`src/rtl/rob_commit_pkg.sv`:
```
//------------------------------------------------------------------------------
// Module      : pipTypes (package)
// Description : Shared pipeline types. Holds the reorder-buffer entry layout
//               and the retirement-stage state encoding.
// Revision    : 1.0 - initial release
//------------------------------------------------------------------------------
`default_nettype none

package pipTypes;

    // Reorder-buffer entry. Result/destination fields are written by the
    // execute stages; store and halt fields are captured at dispatch.
    typedef struct packed {
        logic        halt;
        logic        is_store;
        logic [3:0]  store_be;
        logic [31:0] store_data;
        logic [31:0] store_addr;
        logic        dest_reg_valid;
        logic [4:0]  dest_reg;
        logic [31:0] result_lo;
    } rob_entry_t;

    // Retirement stage state: RUN retires normally, HALTED is terminal.
    typedef enum logic [0:0] {
        RUN    = 1'b0,
        HALTED = 1'b1
    } commit_state_t;

endpackage : pipTypes

`default_nettype wire

```
`src/rtl/rob_commit_select.sv`:
```
//------------------------------------------------------------------------------
// Module      : commit_select
// Description : Combinational retirement selection. Finds the longest legal
//               contiguous prefix of head slots, honouring occupancy, result
//               availability, the one-store-per-cycle limit and halt.
// Revision    : 1.0 - initial release
//------------------------------------------------------------------------------
`default_nettype none

module commit_select #(
    parameter int EXT_COUNT    = 4,
    parameter int DEPTHLOG2    = 4,
    parameter int EXTCOUNTLOG2 = $clog2(EXT_COUNT)
) (
    input  logic                    run,
    input  logic [EXT_COUNT-1:0]    slot_valid,
    input  logic [EXT_COUNT-1:0]    slot_is_store,
    input  logic [EXT_COUNT-1:0]    slot_halt,
    input  logic [DEPTHLOG2:0]      rob_used_count,
    input  logic                    sc_ready,
    output logic [EXT_COUNT-1:0]    retiring,
    output logic [EXTCOUNTLOG2:0]   n,
    output logic                    store_valid,
    output logic [EXTCOUNTLOG2-1:0] store_idx
);

    localparam int c_UW = DEPTHLOG2 + 1;

    logic w_open;
    logic w_take;

    // Walk the slots oldest-first; the first slot that cannot retire closes
    // the prefix, and a retiring halt closes it after itself.
    always_comb begin
        retiring    = '0;
        n           = '0;
        store_valid = 1'b0;
        store_idx   = '0;
        w_open      = run;
        w_take      = 1'b0;
        for (int i = 0; i < EXT_COUNT; i++) begin
            w_take = w_open && (c_UW'(i) < rob_used_count) && slot_valid[i];
            // Only one store may commit per cycle, and only when the store
            // buffer can take it.
            if (w_take && slot_is_store[i] && (store_valid || !sc_ready)) begin
                w_take = 1'b0;
            end
            if (w_take) begin
                retiring[i] = 1'b1;
                n           = n + (EXTCOUNTLOG2 + 1)'(1);
                if (slot_is_store[i]) begin
                    store_valid = 1'b1;
                    store_idx   = EXTCOUNTLOG2'(i);
                end
                if (slot_halt[i]) begin
                    w_open = 1'b0;
                end
            end else begin
                w_open = 1'b0;
            end
        end
    end

endmodule : commit_select

`default_nettype wire

```
`src/rtl/rob_commit.sv`:
```
//------------------------------------------------------------------------------
// Module      : rob_commit
// Description : In-order retirement at the ROB head. Retires up to EXT_COUNT
//               entries per cycle, drives registered regfile writes, commits
//               at most one store per cycle and stops permanently on halt.
// Revision    : 1.0 - initial release
//------------------------------------------------------------------------------
`default_nettype none

module rob_commit
    import pipTypes::*;
#(
    parameter type T            = rob_entry_t,
    parameter int  DEPTH        = 16,
    parameter int  EXT_COUNT    = 4,
    parameter int  DEPTHLOG2    = $clog2(DEPTH),
    parameter int  EXTCOUNTLOG2 = $clog2(EXT_COUNT)
) (
    input  logic                    clock,
    input  logic                    reset_n,
    input  T                        slot_data      [EXT_COUNT],
    input  logic [EXT_COUNT-1:0]    slot_valid,
    input  logic [DEPTHLOG2:0]      rob_used_count,
    output logic                    consume,
    output logic [EXTCOUNTLOG2-1:0] consume_count,
    output logic [EXT_COUNT-1:0]    rf_wr_en,
    output logic [4:0]              rf_wr_addr     [EXT_COUNT],
    output logic [31:0]             rf_wr_data     [EXT_COUNT],
    output logic                    sc_valid,
    input  logic                    sc_ready,
    output logic [31:0]             sc_addr,
    output logic [31:0]             sc_data,
    output logic [3:0]              sc_be,
    output logic                    halted,
    output logic [31:0]             retired_count
);

    commit_state_t r_state;
    logic          r_halted;
    logic [31:0]   r_retired_count;
    logic [EXT_COUNT-1:0] r_wr_en;
    logic [4:0]    r_wr_addr [EXT_COUNT];
    logic [31:0]   r_wr_data [EXT_COUNT];

    logic [EXT_COUNT-1:0]    w_is_store;
    logic [EXT_COUNT-1:0]    w_halt;
    logic [EXT_COUNT-1:0]    w_retiring;
    logic [EXTCOUNTLOG2:0]   w_n;
    logic                    w_store_valid;
    logic [EXTCOUNTLOG2-1:0] w_store_idx;
    logic [EXT_COUNT-1:0]    w_wr_en;
    logic                    w_halt_retire;

    generate
        for (genvar g = 0; g < EXT_COUNT; g++) begin : g_slot_flags
            assign w_is_store[g] = slot_data[g].is_store;
            assign w_halt[g]     = slot_data[g].halt;
        end
    endgenerate

    commit_select #(
        .EXT_COUNT    (EXT_COUNT),
        .DEPTHLOG2    (DEPTHLOG2),
        .EXTCOUNTLOG2 (EXTCOUNTLOG2)
    ) u_select (
        .run            (r_state == RUN),
        .slot_valid     (slot_valid),
        .slot_is_store  (w_is_store),
        .slot_halt      (w_halt),
        .rob_used_count (rob_used_count),
        .sc_ready       (sc_ready),
        .retiring       (w_retiring),
        .n              (w_n),
        .store_valid    (w_store_valid),
        .store_idx      (w_store_idx)
    );

    assign consume       = (w_n != '0);
    assign consume_count = consume ? EXTCOUNTLOG2'(w_n - (EXTCOUNTLOG2 + 1)'(1)) : '0;
    assign sc_valid      = w_store_valid;
    assign sc_addr       = slot_data[w_store_idx].store_addr;
    assign sc_data       = slot_data[w_store_idx].store_data;
    assign sc_be         = slot_data[w_store_idx].store_be;
    assign w_halt_retire = |(w_retiring & w_halt);

    // Write enables: skip r0 and any slot overwritten by a younger retiring
    // slot in the same group, so only the youngest value reaches the regfile.
    always_comb begin
        w_wr_en = '0;
        for (int i = 0; i < EXT_COUNT; i++) begin
            w_wr_en[i] = w_retiring[i] && slot_data[i].dest_reg_valid &&
                         (slot_data[i].dest_reg != 5'd0);
            for (int j = i + 1; j < EXT_COUNT; j++) begin
                if (w_retiring[j] && slot_data[j].dest_reg_valid &&
                    (slot_data[j].dest_reg == slot_data[i].dest_reg)) begin
                    w_wr_en[i] = 1'b0;
                end
            end
        end
    end

    // State, halt flag, retire counter and the registered regfile write port.
    always_ff @(posedge clock) begin
        if (!reset_n) begin
            r_state         <= RUN;
            r_halted        <= 1'b0;
            r_retired_count <= '0;
            r_wr_en         <= '0;
            for (int i = 0; i < EXT_COUNT; i++) begin
                r_wr_addr[i] <= '0;
                r_wr_data[i] <= '0;
            end
        end else begin
            if (w_halt_retire) begin
                r_state  <= HALTED;
                r_halted <= 1'b1;
            end
            r_retired_count <= r_retired_count + 32'(w_n);
            r_wr_en         <= w_wr_en;
            for (int i = 0; i < EXT_COUNT; i++) begin
                r_wr_addr[i] <= slot_data[i].dest_reg;
                r_wr_data[i] <= slot_data[i].result_lo;
            end
        end
    end

    assign rf_wr_en      = r_wr_en;
    assign rf_wr_addr    = r_wr_addr;
    assign rf_wr_data    = r_wr_data;
    assign halted        = r_halted;
    assign retired_count = r_retired_count;

endmodule : rob_commit

`default_nettype wire
```
`config.mk`:
```
export PLATFORM = ihp-sg13g2
export DESIGN_NAME = rob_commit
export DESIGN_NICKNAME = d
export VERILOG_FILES = /design/src/rtl/rob_commit_pkg.sv /design/src/rtl/rob_commit_select.sv /design/src/rtl/rob_commit.sv
export SDC_FILE = /design/constraint.sdc
export NUM_CORES = 1
export LEC_CHECK = 0
export BUFFER_PORTS_ARGS = -buffer_cell sg13g2_buf_2
export CAP_MARGIN = 20
export CELL_PAD_IN_SITES_DETAIL_PLACEMENT = 0
export CELL_PAD_IN_SITES_GLOBAL_PLACEMENT = 2
export CORE_AREA = 24 24 282 285
export CTS_BUF_LIST = sg13g2_buf_16
export DETAILED_ROUTE_END_ITERATION = 6
export DIE_AREA = 0 0 306 309
export PLACE_DENSITY = 0.91
export SLEW_MARGIN = 20
export SYNTH_ARGS = -nofsm -noshare
export SYNTH_HDL_FRONTEND = slang
export SYNTH_SLANG_ARGS = --single-unit
```
`constraint.sdc`:
```
create_clock -name clock -period 2.5 [get_ports clock]
set_clock_uncertainty 0.15 [all_clocks]
set_input_delay 0.5 -clock clock [delete_from_list [all_inputs] [get_ports clock]]
set_output_delay 0.5 -clock clock [all_outputs]
set_load 0.1 [all_outputs]
```
==> out/qor.csv, run 1 <==
stage,metric,value,unit
logic_synthesis,synth_top_cell_area_share,52.98,%
sta,fin_crit_sh,103.4,%
clock_tree,cts_hold_buf,0,
logic_synthesis,ys_seq_area_share,52.98,%
min_path,hold_path.class,in -> reg,
logic_synthesis,yosysWarnings,1,
logic_synthesis,synth_cell_types,33,
sta,drv_fanout,1,
critical_path,path_max_fanout,8,
logic_synthesis,syn_inst,1005,
critical_path,cp-end-kind,output pin,
run_status,violations,"fanout limit, setup timing",
final_layout,syn_to_final_growth,84.07,%
place,post-place-ws,-0.1738,ns
flow_run,maxCapViolCount,0,
route,vias_per_cell,5.296,
route,drt_first_pass_iters,5,
sta,hold_viol,0,
clock_tree,cts.path.max_buffers,3,
run_status,outcome,"finished, violations left",
final_layout,nets,2500,
route,ant_nets,0,
sta,setup_violations,53,
floorplan,dieWidth,306,um
route,routed.top_layer,Metal5,
clock_tree,clk_latency,0.31,ns
logic_synthesis,synthTopCellsByArea,"dfrbpq_1, and2_1, nand4_1, nand3_1, a22oi_1",
sta,finalWorstSetupSlack,-0.08498,ns
clock_tree,clockRootBuffer,buf_16,
clock_tree,htree_levels,5,
floorplan,core_area,66250,sq um
final_layout,layout-drive-gt1-share,42.97,%
route,wl_metal2,38520,um
logic_synthesis,yosysMostFrequentCell,dfrbpq_1,
floorplan,tap-cell-count,0,
pwr,leakagePower,2485,nW
global_routing,grt_antenna_before_repair,0,
floorplan,chipHeight,309,um
sta,fmax,386.9,MHz
place,dpl-instance-area,28710,sq um
critical_path,criticalPathCategory,in -> out,
final_layout,final_core_util,47.54,%
sta,rsz0062_at_grt,true,
critical_path,arrival,1.93,ns
sta,worst_slew_pin_slew,0.2635,ns
critical_path,start_kind,primary input,
logic_synthesis,netlist_area,17110,sq um
logic_synthesis,synth_flop_cell,dfrbpq_1,
sta,slew_violations,0,
global_routing,grt_pass1_wl,104300,um
route,dr_wl_metal3,36810,um
floorplan,start_util,25.82,%
final_layout,diodes,0,
sta,relSlewSlack,89.49,%
floorplan,fp.dieArea,94550,sq um
route,vias,10920,
place,hpwl,68300,um
pwr,pwr_density_cell,312.3,nW/um^2
clock_tree,cts_buffers,49,
logic_synthesis,synth_largest_area_cell,dfrbpq_1,
global_routing,grt_pass1_vias,11491,
route,drc,0,
global_routing,grt_max_degree,17,
logic_synthesis,synth.avg_cell_area,17.02,sq um
clock_tree,path_clk_slew,0.02,ns
final_layout,fin_area,31490,sq um
clock_tree,clock-sinks,185,
global_routing,grt_overflow_total,0,
logic_synthesis,synthTopCellsByCount,"dfrbpq_1, and2_1, nand3_1, nand4_1, nand2_1",
floorplan,rows,68,
clock_tree,cts_tree,built,
route,drtIter0Drc,560,
place,globalplace.congestion,0.7232,
route,wirelength,77820,um
pwr,vdd_drop_max,8.779,mV
critical_path,crit_required,1.85,ns
sta,fin_setup_tns,-1.947,ns
sta,min_period,2.585,ns
route,wire_per_inst,37.74,um
place,port_buffers,700,
final_layout,fillers,3819,
floorplan,pin_count,701,
logic_synthesis,synth-seq-cells,185,
route,dr_wl_metal4,2457,um
pwr,power,0.009836,W
global_routing,grtUsageTotal,10.38,%
==> critical path: stages <==
cell      delay, ns
buf_8          0.06
nand2b_1       0.09
or4_1          0.23
buf_8          0.10
nor3_2         0.11
nand3_1        0.17
buf_8          0.14
buf_16         0.08
buf_8          0.07
nand4_1        0.05
nand3_1        0.17
buf_16         0.15
==> per-stage QoR <==
step | hold slack [ns] | instances
3_5_place_dp | 0.1981 | 1988
6_report | 0.1943 | 2062
4_1_cts | 0.1264 | 2052
2_1_floorplan | 0.4165 | 1189
5_1_grt | 0.04661 | 2062
3_3_place_gp | 0.1839 | 1985
==> state kept, by name, indices dropped and copies added, names as in the netlist <==
name and cells:
rf_wr_data 128, retired_count 32, rf_wr_en 4, halted 1, rf_wr_addr 20
==> final timing paths <==
kind                               start                      endpoint  slack (ns)  cells after the start
max                       slot_data[431]                   sc_data[30]       -0.08                     12
min                       slot_data[344]    rf_wr_data[116]$_SDFF_PN0_        0.19                      2
max reg2reg          halted$_SDFFE_PN0P_  retired_count[18]$_SDFF_PN0_        0.41                     12
min reg2reg  retired_count[0]$_SDFF_PN0_   retired_count[0]$_SDFF_PN0_        0.20                      2
==> power by group <==
group	total, W	switching [W]	internal, W
Combinational	0.00171	0.00105	0.000658
Clock	0.00397	0.00112	0.00285
Sequential	0.00416	0.0000233	0.00413
==> cell type report <==
class | count | area [sq um] | area share (%)
clock buffers | 49 | 2223 | 7.057
tie cells | 185 | 1343 | 4.263
repair buffers | 925 | 11650 | 37.00
clock inverters | 8 | 43.55 | 0.1383
flip-flops and latches | 185 | 9065 | 28.78
multi-input cells | 701 | 7118 | 22.60
inverters | 9 | 48.99 | 0.1555
==> cells by family after synthesis <==
kind of cell	count (synthesis)	share of synthesized area (%)
AOI/OAI and AO/OA	122	7.632
xor gates and xnor gates	30	2.545
other	1	0.04242
and+or+nand+nor	519	27.87
DFF	185	52.98
buffers and inverters	118	5.748
muxes	30	3.182
==> repair_timing <==
item                                    4_1_cts  5_1_grt
gates resized for setup                      28       30
pin swaps                                    10       35
setup buffers                                 7       12
cloned                                        0        0
endpoints found under the setup margin       54       70
==> routing by layer <==
layer	vias to the layer above	track usage, %
Metal5	-	0
Metal4	2	0.3009
Metal3	283	17.62
Metal2	5058	24.27
Metal1	5577	-
==> placed cells by master, fill, tap and decap left out, types with 2 or more instances in the layout <==
master,instances
a21o_1,5
a21oi_1,28
a21oi_2,7
a221oi_1,6
a22oi_1,68
and2_1,184
and3_1,7
and4_1,4
buf_1,107
buf_16,122
buf_2,655
buf_4,55
buf_8,35
dfrbpq_1,184
inv_1,17
mux2_1,30
nand2_1,78
nand2b_1,10
nand3_1,90
nand3b_1,2
nand4_1,80
nor2_1,32
nor3_1,8
nor3_2,5
nor4_1,7
nor4_2,3
o21ai_1,8
or3_1,3
tiehi,185
xnor2_1,18
xor2_1,12
Note: power is estimated with default switching activity, not from simulation.
==> run 2: changes to the inputs <==
--- a/config.mk
+++ b/config.mk
@@ -9,11 +9,12 @@
 export CAP_MARGIN = 20
 export CELL_PAD_IN_SITES_DETAIL_PLACEMENT = 0
 export CELL_PAD_IN_SITES_GLOBAL_PLACEMENT = 2
-export CORE_AREA = 24 24 282 285
+export CORE_AREA = 30 30 288 291
 export CTS_BUF_LIST = sg13g2_buf_16
 export DETAILED_ROUTE_END_ITERATION = 6
-export DIE_AREA = 0 0 306 309
+export DIE_AREA = 0 0 318 321
 export PLACE_DENSITY = 0.91
+export SKIP_LAST_GASP = 1
 export SLEW_MARGIN = 20
 export SYNTH_ARGS = -nofsm -noshare
 export SYNTH_HDL_FRONTEND = slang
==> run 2 against run 1 <==
Net effect: the run still ends with fanout limit, setup timing unresolved; via count grew 3.8%; wire length is 8.1% higher; sequential power barely moved; sequential share of layout area down 0.21 points; non-clock buffer count fell by 16; fmax down 0.13%; global-route usage shrank 0.057 points; highest routed layer unchanged.
==> out/qor.csv, run 2 (synthesis gave the netlist of run 1 again) <==
stage,metric,value,unit,change
final_layout,syn_to_final_growth,85.45,%,
clock_tree,htree_levels,5,,unchanged
clock_tree,clockRootBuffer,buf_16,,
floorplan,dieWidth,318,um,+3.9%
pwr,seqPwrFrac,42.3,%,about the same
floorplan,start_util,25.82,%,unchanged
floorplan,rows,68,,unchanged
global_routing,grt_max_degree,17,,unchanged
final_layout,nets,2484,,-0.64%
route,drc,0,,unchanged
clock_tree,clk_latency,0.31,ns,about the same
route,dr_wl_metal3,40080,um,+8.9%
critical_path,criticalPathCategory,in -> out,,
sta,fin_crit_sh,103.5,%,+0.13 points
clock_tree,cts_buffers,49,,unchanged
global_routing,grtUsageTotal,10.32,%,-0.057 points
sta,hold_viol,0,,unchanged
critical_path,start_kind,primary input,,
min_path,hold_path.class,in -> reg,,
clock_tree,cts_tree,built,,
floorplan,tap-cell-count,0,,unchanged
route,drtIter0Drc,812,,+45%
route,ant_nets,0,,unchanged
sta,rsz0062_at_grt,true,,
sta,slew_violations,0,,unchanged
min_path,hold_depth,2,,unchanged
critical_path,path_max_fanout,8,,unchanged
critical_path,slowest_stage,nor4_2,,
critical_path,crit_path_frequent_cell,buf_2,,
critical_path,r2r_start,halted$_SDFFE_PN0P_,,
pwr,switching_power,0.002202,W,+0.36%
route,drt_first_pass_iters,5,,unchanged
floorplan,chipHeight,321,um,+3.9%
final_layout,final_cells,2046,,-0.78%
sta,worst_slew_pin_slew,0.3088,ns,+0.04532 ns
pwr,leakagePower,2479,nW,-0.23%
global_routing,grt_pass1_wl,110900,um,+6.3%
critical_path,crit_start,rob_used_count[1],,
pwr,power.internal,0.007624,W,-0.20%
critical_path,reg2reg_to,retired_count[16]$_SDFF_PN0_,,
global_routing,busiest_layer,Metal2,,
global_routing,use_metal3,17.75,%,+0.13 points
place,post-place-cells,1972,,-0.80%
critical_path,crit_required,1.85,ns,about the same
sta,drv_fanout,1,,unchanged
pwr,pwr_density_cell,309.7,nW/um^2,-0.82%
sta,fmax,386.4,MHz,-0.13%
final_layout,final_cell_mix,"buf_2, tiehi, and2_1, dfrbpq_1, buf_16",,
sta,relSlewSlack,87.68,%,-1.8 points
global_routing,metal2_usage,23.54,%,-0.74 points
critical_path,cp-end-kind,output pin,,
pwr,clkPwrFrac,40.3,%,about the same
clock_tree,cts_hold_buf,0,,unchanged
route,wl_metal2,40930,um,+6.3%
route,vias,11333,,+3.8%
flow_run,maxCapViolCount,0,,unchanged
clock_tree,cts.path.max_buffers,3,,unchanged
place,hpwl,74130,um,+8.5%
global_routing,grt_pass1_vias,11716,,+2.0%
route,wirelength,84150,um,+8.1%
critical_path,endpoint,sc_addr[4],,
pwr,vdd_drop_max,5.887,mV,-33%
global_routing,grt_antenna_before_repair,0,,unchanged
final_layout,final_common_cell,buf_2,,
critical_path,path_cells,"buf_8, nor4_2, buf_2, buf_2, a21o_1, a21oi_2, nor3_2, buf_8, buf_2, a22oi_1, nand3_1, buf_16",,
route,dr_wl_metal4,2652,um,+7.9%
floorplan,core_area,66250,sq um,unchanged
place,globalplace.congestion,0.7304,,+1.0%
route,wire_per_inst,41.13,um,+9.0%
final_layout,layout-drive-gt1-share,41.98,%,-0.98 points
global_routing,grt_overflow_total,0,,unchanged
floorplan,pin_count,701,,unchanged
critical_path,arrival,1.94,ns,about the same
sta,setup_violations,54,,+1.9%
final_layout,largest_register_ff_count,128,,unchanged
sta,min_period,2.588,ns,+0.003251 ns
clock_tree,clock-sinks,185,,unchanged
clock_tree,path_clk_slew,0.02,ns,about the same
pwr,combinationalPowerShare,17.4,%,about the same
sta,finalWorstSetupSlack,-0.08823,ns,-0.003251 ns
run_status,outcome,"finished, violations left",,
route,vias_per_cell,5.539,,+4.6%
sta,fin_setup_tns,-2.159,ns,-0.2121 ns
place,port_buffers,700,,unchanged
global_routing,use_metal4,0.4164,%,+0.12 points
critical_path,r2r_cells,10,,-2
sta,hold_ws,0.1958,ns,+0.001548 ns
critical_path,cpPeakStageDelay,0.21,ns,-0.02 ns
critical_path,rrSetupSlack,0.51,ns,+0.10 ns
run_status,violations,"fanout limit, setup timing",,
floorplan,fp.dieArea,102100,sq um,+8.0%
final_layout,diodes,0,,unchanged
pwr,switching_share,22.41,%,+0.096 points
==> run 2: changes by cell type in the layout (fill, tap and decap cells not counted) <==
cell	before	now
nor3_1	8	9
and3_1	7	6
nor4_2	3	5
nor4_1	7	5
buf_1	107	120
buf_16	122	138
and3_2	0	1
nor3_2	5	4
buf_2	655	645
buf_4	55	20
==> run 2: power groups by stage <==
stage | registers [W] | logic (W) | clock network (W)
after floorplan | 0.00461 | 0.000470 | 0
after global placement | 0.00418 | 0.00167 | 0
after detailed placement | 0.00418 | 0.00168 | 0
after CTS | 0.00416 | 0.00169 | 0.00401
after global routing | 0.00416 | 0.00177 | 0.00416
final | 0.00416 | 0.00171 | 0.00397
==> run 2: final cells by class <==
type | instances | area [sq um]
clock inverter | 8 | 43.55
timing repair buffer | 909 | 11880
inverter | 9 | 48.99
clock buffer | 49 | 2223
multi-input combinational | 701 | 7132
fill | 3825 | 34520
sequential | 185 | 9065
tie | 185 | 1343
==> run 2: worst min path at each step <==
stage | from | endpoint | slack (ns)
finish | slot_data[345] | rf_wr_data[117]$_SDFF_PN0_ | 0.20
global route | slot_data[125] | rf_wr_data[49]$_SDFF_PN0_ | 0.06
CTS | slot_data[11] | rf_wr_data[11]$_SDFF_PN0_ | 0.13
detailed placement | retired_count[0]$_SDFF_PN0_ | retired_count[0]$_SDFF_PN0_ | 0.20
global placement | retired_count[0]$_SDFF_PN0_ | retired_count[0]$_SDFF_PN0_ | 0.18
floorplan | halted$_SDFFE_PN0P_ | halted$_SDFFE_PN0P_ | 0.42
==> run 2: worst max-delay path: cells and delay by family <==
| family | cells | cell delay [ns] |
|---|---|---|
| buffers and inverters | 6 | 0.66 |
| AND/OR/NAND/NOR | 3 | 0.46 |
| AO/OA/AOI/OAI | 3 | 0.31 |
==> run 2: repair_timing <==
item / 4_1_cts / 5_1_grt
setup buffers: 25 / 8
cloned: 0 / 0
hold endpoints to repair: 0 / 0
resized for setup: 72 / 20
pin swaps: 77 / 46
setup endpoints to repair: 68 / 73
==> run 2: stage by stage <==
step / worst slack [ns] / utilization (%) / cell area (sq um) / power [W]
floorplan: -0.1994 / - / 18520 / 0.005077
global placement: -0.09050 / 42.89 / 28420 / 0.005850
detailed placement: -0.5173 / 42.92 / 28440 / 0.005865
CTS: -0.07802 / 47.58 / 31520 / 0.009858
global route: -0.2226 / 47.89 / 31730 / 0.01009
finish: -0.08823 / 47.89 / 31730 / 0.009828
==> run 2: layer usage <==
layer | part of all wire, % | vias up
Metal1 | - | 5547
Metal2 | 49 | 5441
Metal3 | 48 | 327
Metal4 | 3.2 | 18
Metal5 | 0.58 | -
==> run 3: changes to the inputs <==
--- a/config.mk
+++ b/config.mk
@@ -14,6 +14,7 @@
 export DETAILED_ROUTE_END_ITERATION = 6
 export DIE_AREA = 0 0 318 321
 export PLACE_DENSITY = 0.91
+export SKIP_CTS_REPAIR_TIMING = 1
 export SKIP_LAST_GASP = 1
 export SLEW_MARGIN = 20
 export SYNTH_ARGS = -nofsm -noshare
==> run 3 against run 2 <==
Net effect: the run still ends with fanout limit, setup timing unresolved; combinational power barely moved; cell area fell by 1.4%; worst setup slack got worse by 0.0052 ns; via count fell by 1.7%; sequential share of layout area rose by 0.42 points; hold slack barely moved; core utilization fell by 0.69 points; critical endpoint is now sc_addr[24]; largest cell class unchanged.
==> out/qor.csv, run 3 (synthesis gave the netlist of run 1 again) <==
stage,metric,value,unit,change
run_status,outcome,"finished, violations left",,
run_status,violations,"fanout limit, setup timing",,
flow_run,maxCapViolCount,0,,unchanged
global_routing,grtUsageTotal,10.25,%,-0.073 points
global_routing,grt_pass1_wl,110100,um,-0.73%
floorplan,core_area,66250,sq um,unchanged
clock_tree,clk_latency,0.31,ns,about the same
pwr,vdd_drop_max,5.888,mV,about the same
route,ant_nets,0,,unchanged
route,drtIter0Drc,697,,-14%
floorplan,start_util,25.82,%,unchanged
route,drc,0,,unchanged
floorplan,fp.dieArea,102100,sq um,unchanged
critical_path,slowest_stage,nor4_2,,
final_layout,final_cell_mix,"buf_2, tiehi, and2_1, dfrbpq_1, buf_16",,
final_layout,final_core_util,47.20,%,-0.69 points
place,dpl-instance-area,28440,sq um,unchanged
place,hpwl,74130,um,unchanged
sta,setup_violations,52,,-3.7%
sta,rsz0062_at_grt,true,,
global_routing,grt_max_degree,17,,unchanged
clock_tree,clockRootBuffer,buf_16,,
critical_path,cp.buffers_inverters,8,,+2
critical_path,cpPeakStageDelay,0.13,ns,-0.08 ns
global_routing,use_metal3,17.75,%,about the same
route,wl_metal2,41000,um,+0.17%
clock_tree,cts_buffers,49,,unchanged
floorplan,tap-cell-count,0,,unchanged
global_routing,busiest_layer,Metal2,,
final_layout,final_cells,2043,,-0.15%
route,vias,11146,,-1.7%
clock_tree,cts.path.max_buffers,3,,unchanged
route,vias_per_cell,5.456,,-1.5%
route,wirelength,83820,um,-0.40%
clock_tree,cts_tree,built,,
final_layout,syn_to_final_growth,82.77,%,
sta,hold_viol,0,,unchanged
route,drt_first_pass_iters,5,,unchanged
route,dr_wl_metal3,40090,um,about the same
critical_path,cp-end-kind,output pin,,
critical_path,critPathTopFamily,buffers and inverters,,
global_routing,grt_pass1_vias,11668,,-0.41%
global_routing,grt_antenna_before_repair,0,,unchanged
final_layout,fin_area,31270,sq um,-1.4%
critical_path,path_cells,"buf_2, nor4_2, buf_2, buf_1, buf_1, a21o_1, a21oi_1, nor3_2, buf_8, buf_4, buf_8, a22oi_1, nand3_1, buf_16",,
final_layout,layout-drive-gt1-share,42.19,%,+0.21 points
route,dr_wl_metal4,2374,um,-10%
clock_tree,clock-sinks,185,,unchanged
floorplan,chipHeight,321,um,unchanged
pwr,pwr_density_cell,314.0,nW/um^2,+1.4%
sta,relSlewSlack,87.49,%,-0.19 points
sta,worst_slew_pin_slew,0.3137,ns,+0.004869 ns
critical_path,path_max_fanout,8,,unchanged
floorplan,dieWidth,318,um,unchanged
critical_path,start_kind,primary input,,
critical_path,criticalPathCategory,in -> out,,
min_path,hold_path.class,in -> reg,,
sta,fin_crit_sh,103.7,%,+0.21 points
global_routing,metal2_usage,23.22,%,-0.32 points
clock_tree,htree_levels,5,,unchanged
global_routing,use_metal4,0.4122,%,-0.0042 points
floorplan,pin_count,701,,unchanged
place,post-place-cells,1972,,unchanged
sta,hold_ws,0.1957,ns,-0.0001270 ns
pwr,leakagePower,2492,nW,+0.52%
sta,fmax,385.6,MHz,-0.20%
final_layout,nets,2481,,-0.12%
final_layout,largest_register_ff_count,128,,unchanged
place,globalplace.congestion,0.7304,,unchanged
clock_tree,path_clk_slew,0.02,ns,about the same
sta,drv_fanout,1,,unchanged
place,port_buffers,700,,unchanged
sta,slew_violations,0,,unchanged
final_layout,final_common_cell,buf_2,,
global_routing,grt_overflow_total,0,,unchanged
sta,min_period,2.593,ns,+0.005159 ns
critical_path,arrival,1.94,ns,about the same
sta,finalWorstSetupSlack,-0.09339,ns,-0.005159 ns
critical_path,crit_required,1.85,ns,about the same
floorplan,rows,68,,unchanged
final_layout,diodes,0,,unchanged
route,wire_per_inst,41.03,um,-0.25%
## run 3: changes by cell type in the layout (fill, tap and decap cells not counted), sizes merged
cell,delta
buf,-3
## run 3: report_power, final
group          internal (W)  switching, W
Sequential          0.00413     0.0000218
Combinational      0.000635       0.00106
Clock               0.00285       0.00112
Total               0.00762       0.00220
## run 3: metrics by stage
stage          total power, W  setup TNS (ns)  setup WS, ns
2_1_floorplan        0.005077          -10.99       -0.1994
3_3_place_gp         0.005850          -2.377      -0.09050
3_5_place_dp         0.005865          -10.06       -0.5173
4_1_cts              0.009851          -10.76       -0.5301
5_1_grt               0.01008          -13.45       -0.2481
6_report             0.009819          -2.260      -0.09339
## run 3: cell type report
type                       count  area [sq um]
sequential                   185          9065
clock buffer                  49          2223
timing repair buffer         906         11420
multi-input combinational    701          7125
clock inverter                 8         43.55
fill                        3872         34980
inverter                       9         48.99
tie                          185          1343
## run 3: worst paths after layout
path / startpoint / to / slack, ns / cells after the start
max: rob_used_count[2] / sc_addr[24] / -0.09 / 14
min: slot_data[345] / rf_wr_data[117]$_SDFF_PN0_ / 0.20 / 2
max reg2reg: halted$_SDFFE_PN0P_ / retired_count[16]$_SDFF_PN0_ / 0.47 / 10
min reg2reg: retired_count[0]$_SDFF_PN0_ / retired_count[0]$_SDFF_PN0_ / 0.21 / 2
## run 3: per-layer routing
layer | up-vias | part of all wire [%]
Metal1 | 5532 | -
Metal2 | 5308 | 49
Metal3 | 292 | 48
Metal4 | 14 | 2.8
Metal5 | - | 0.43
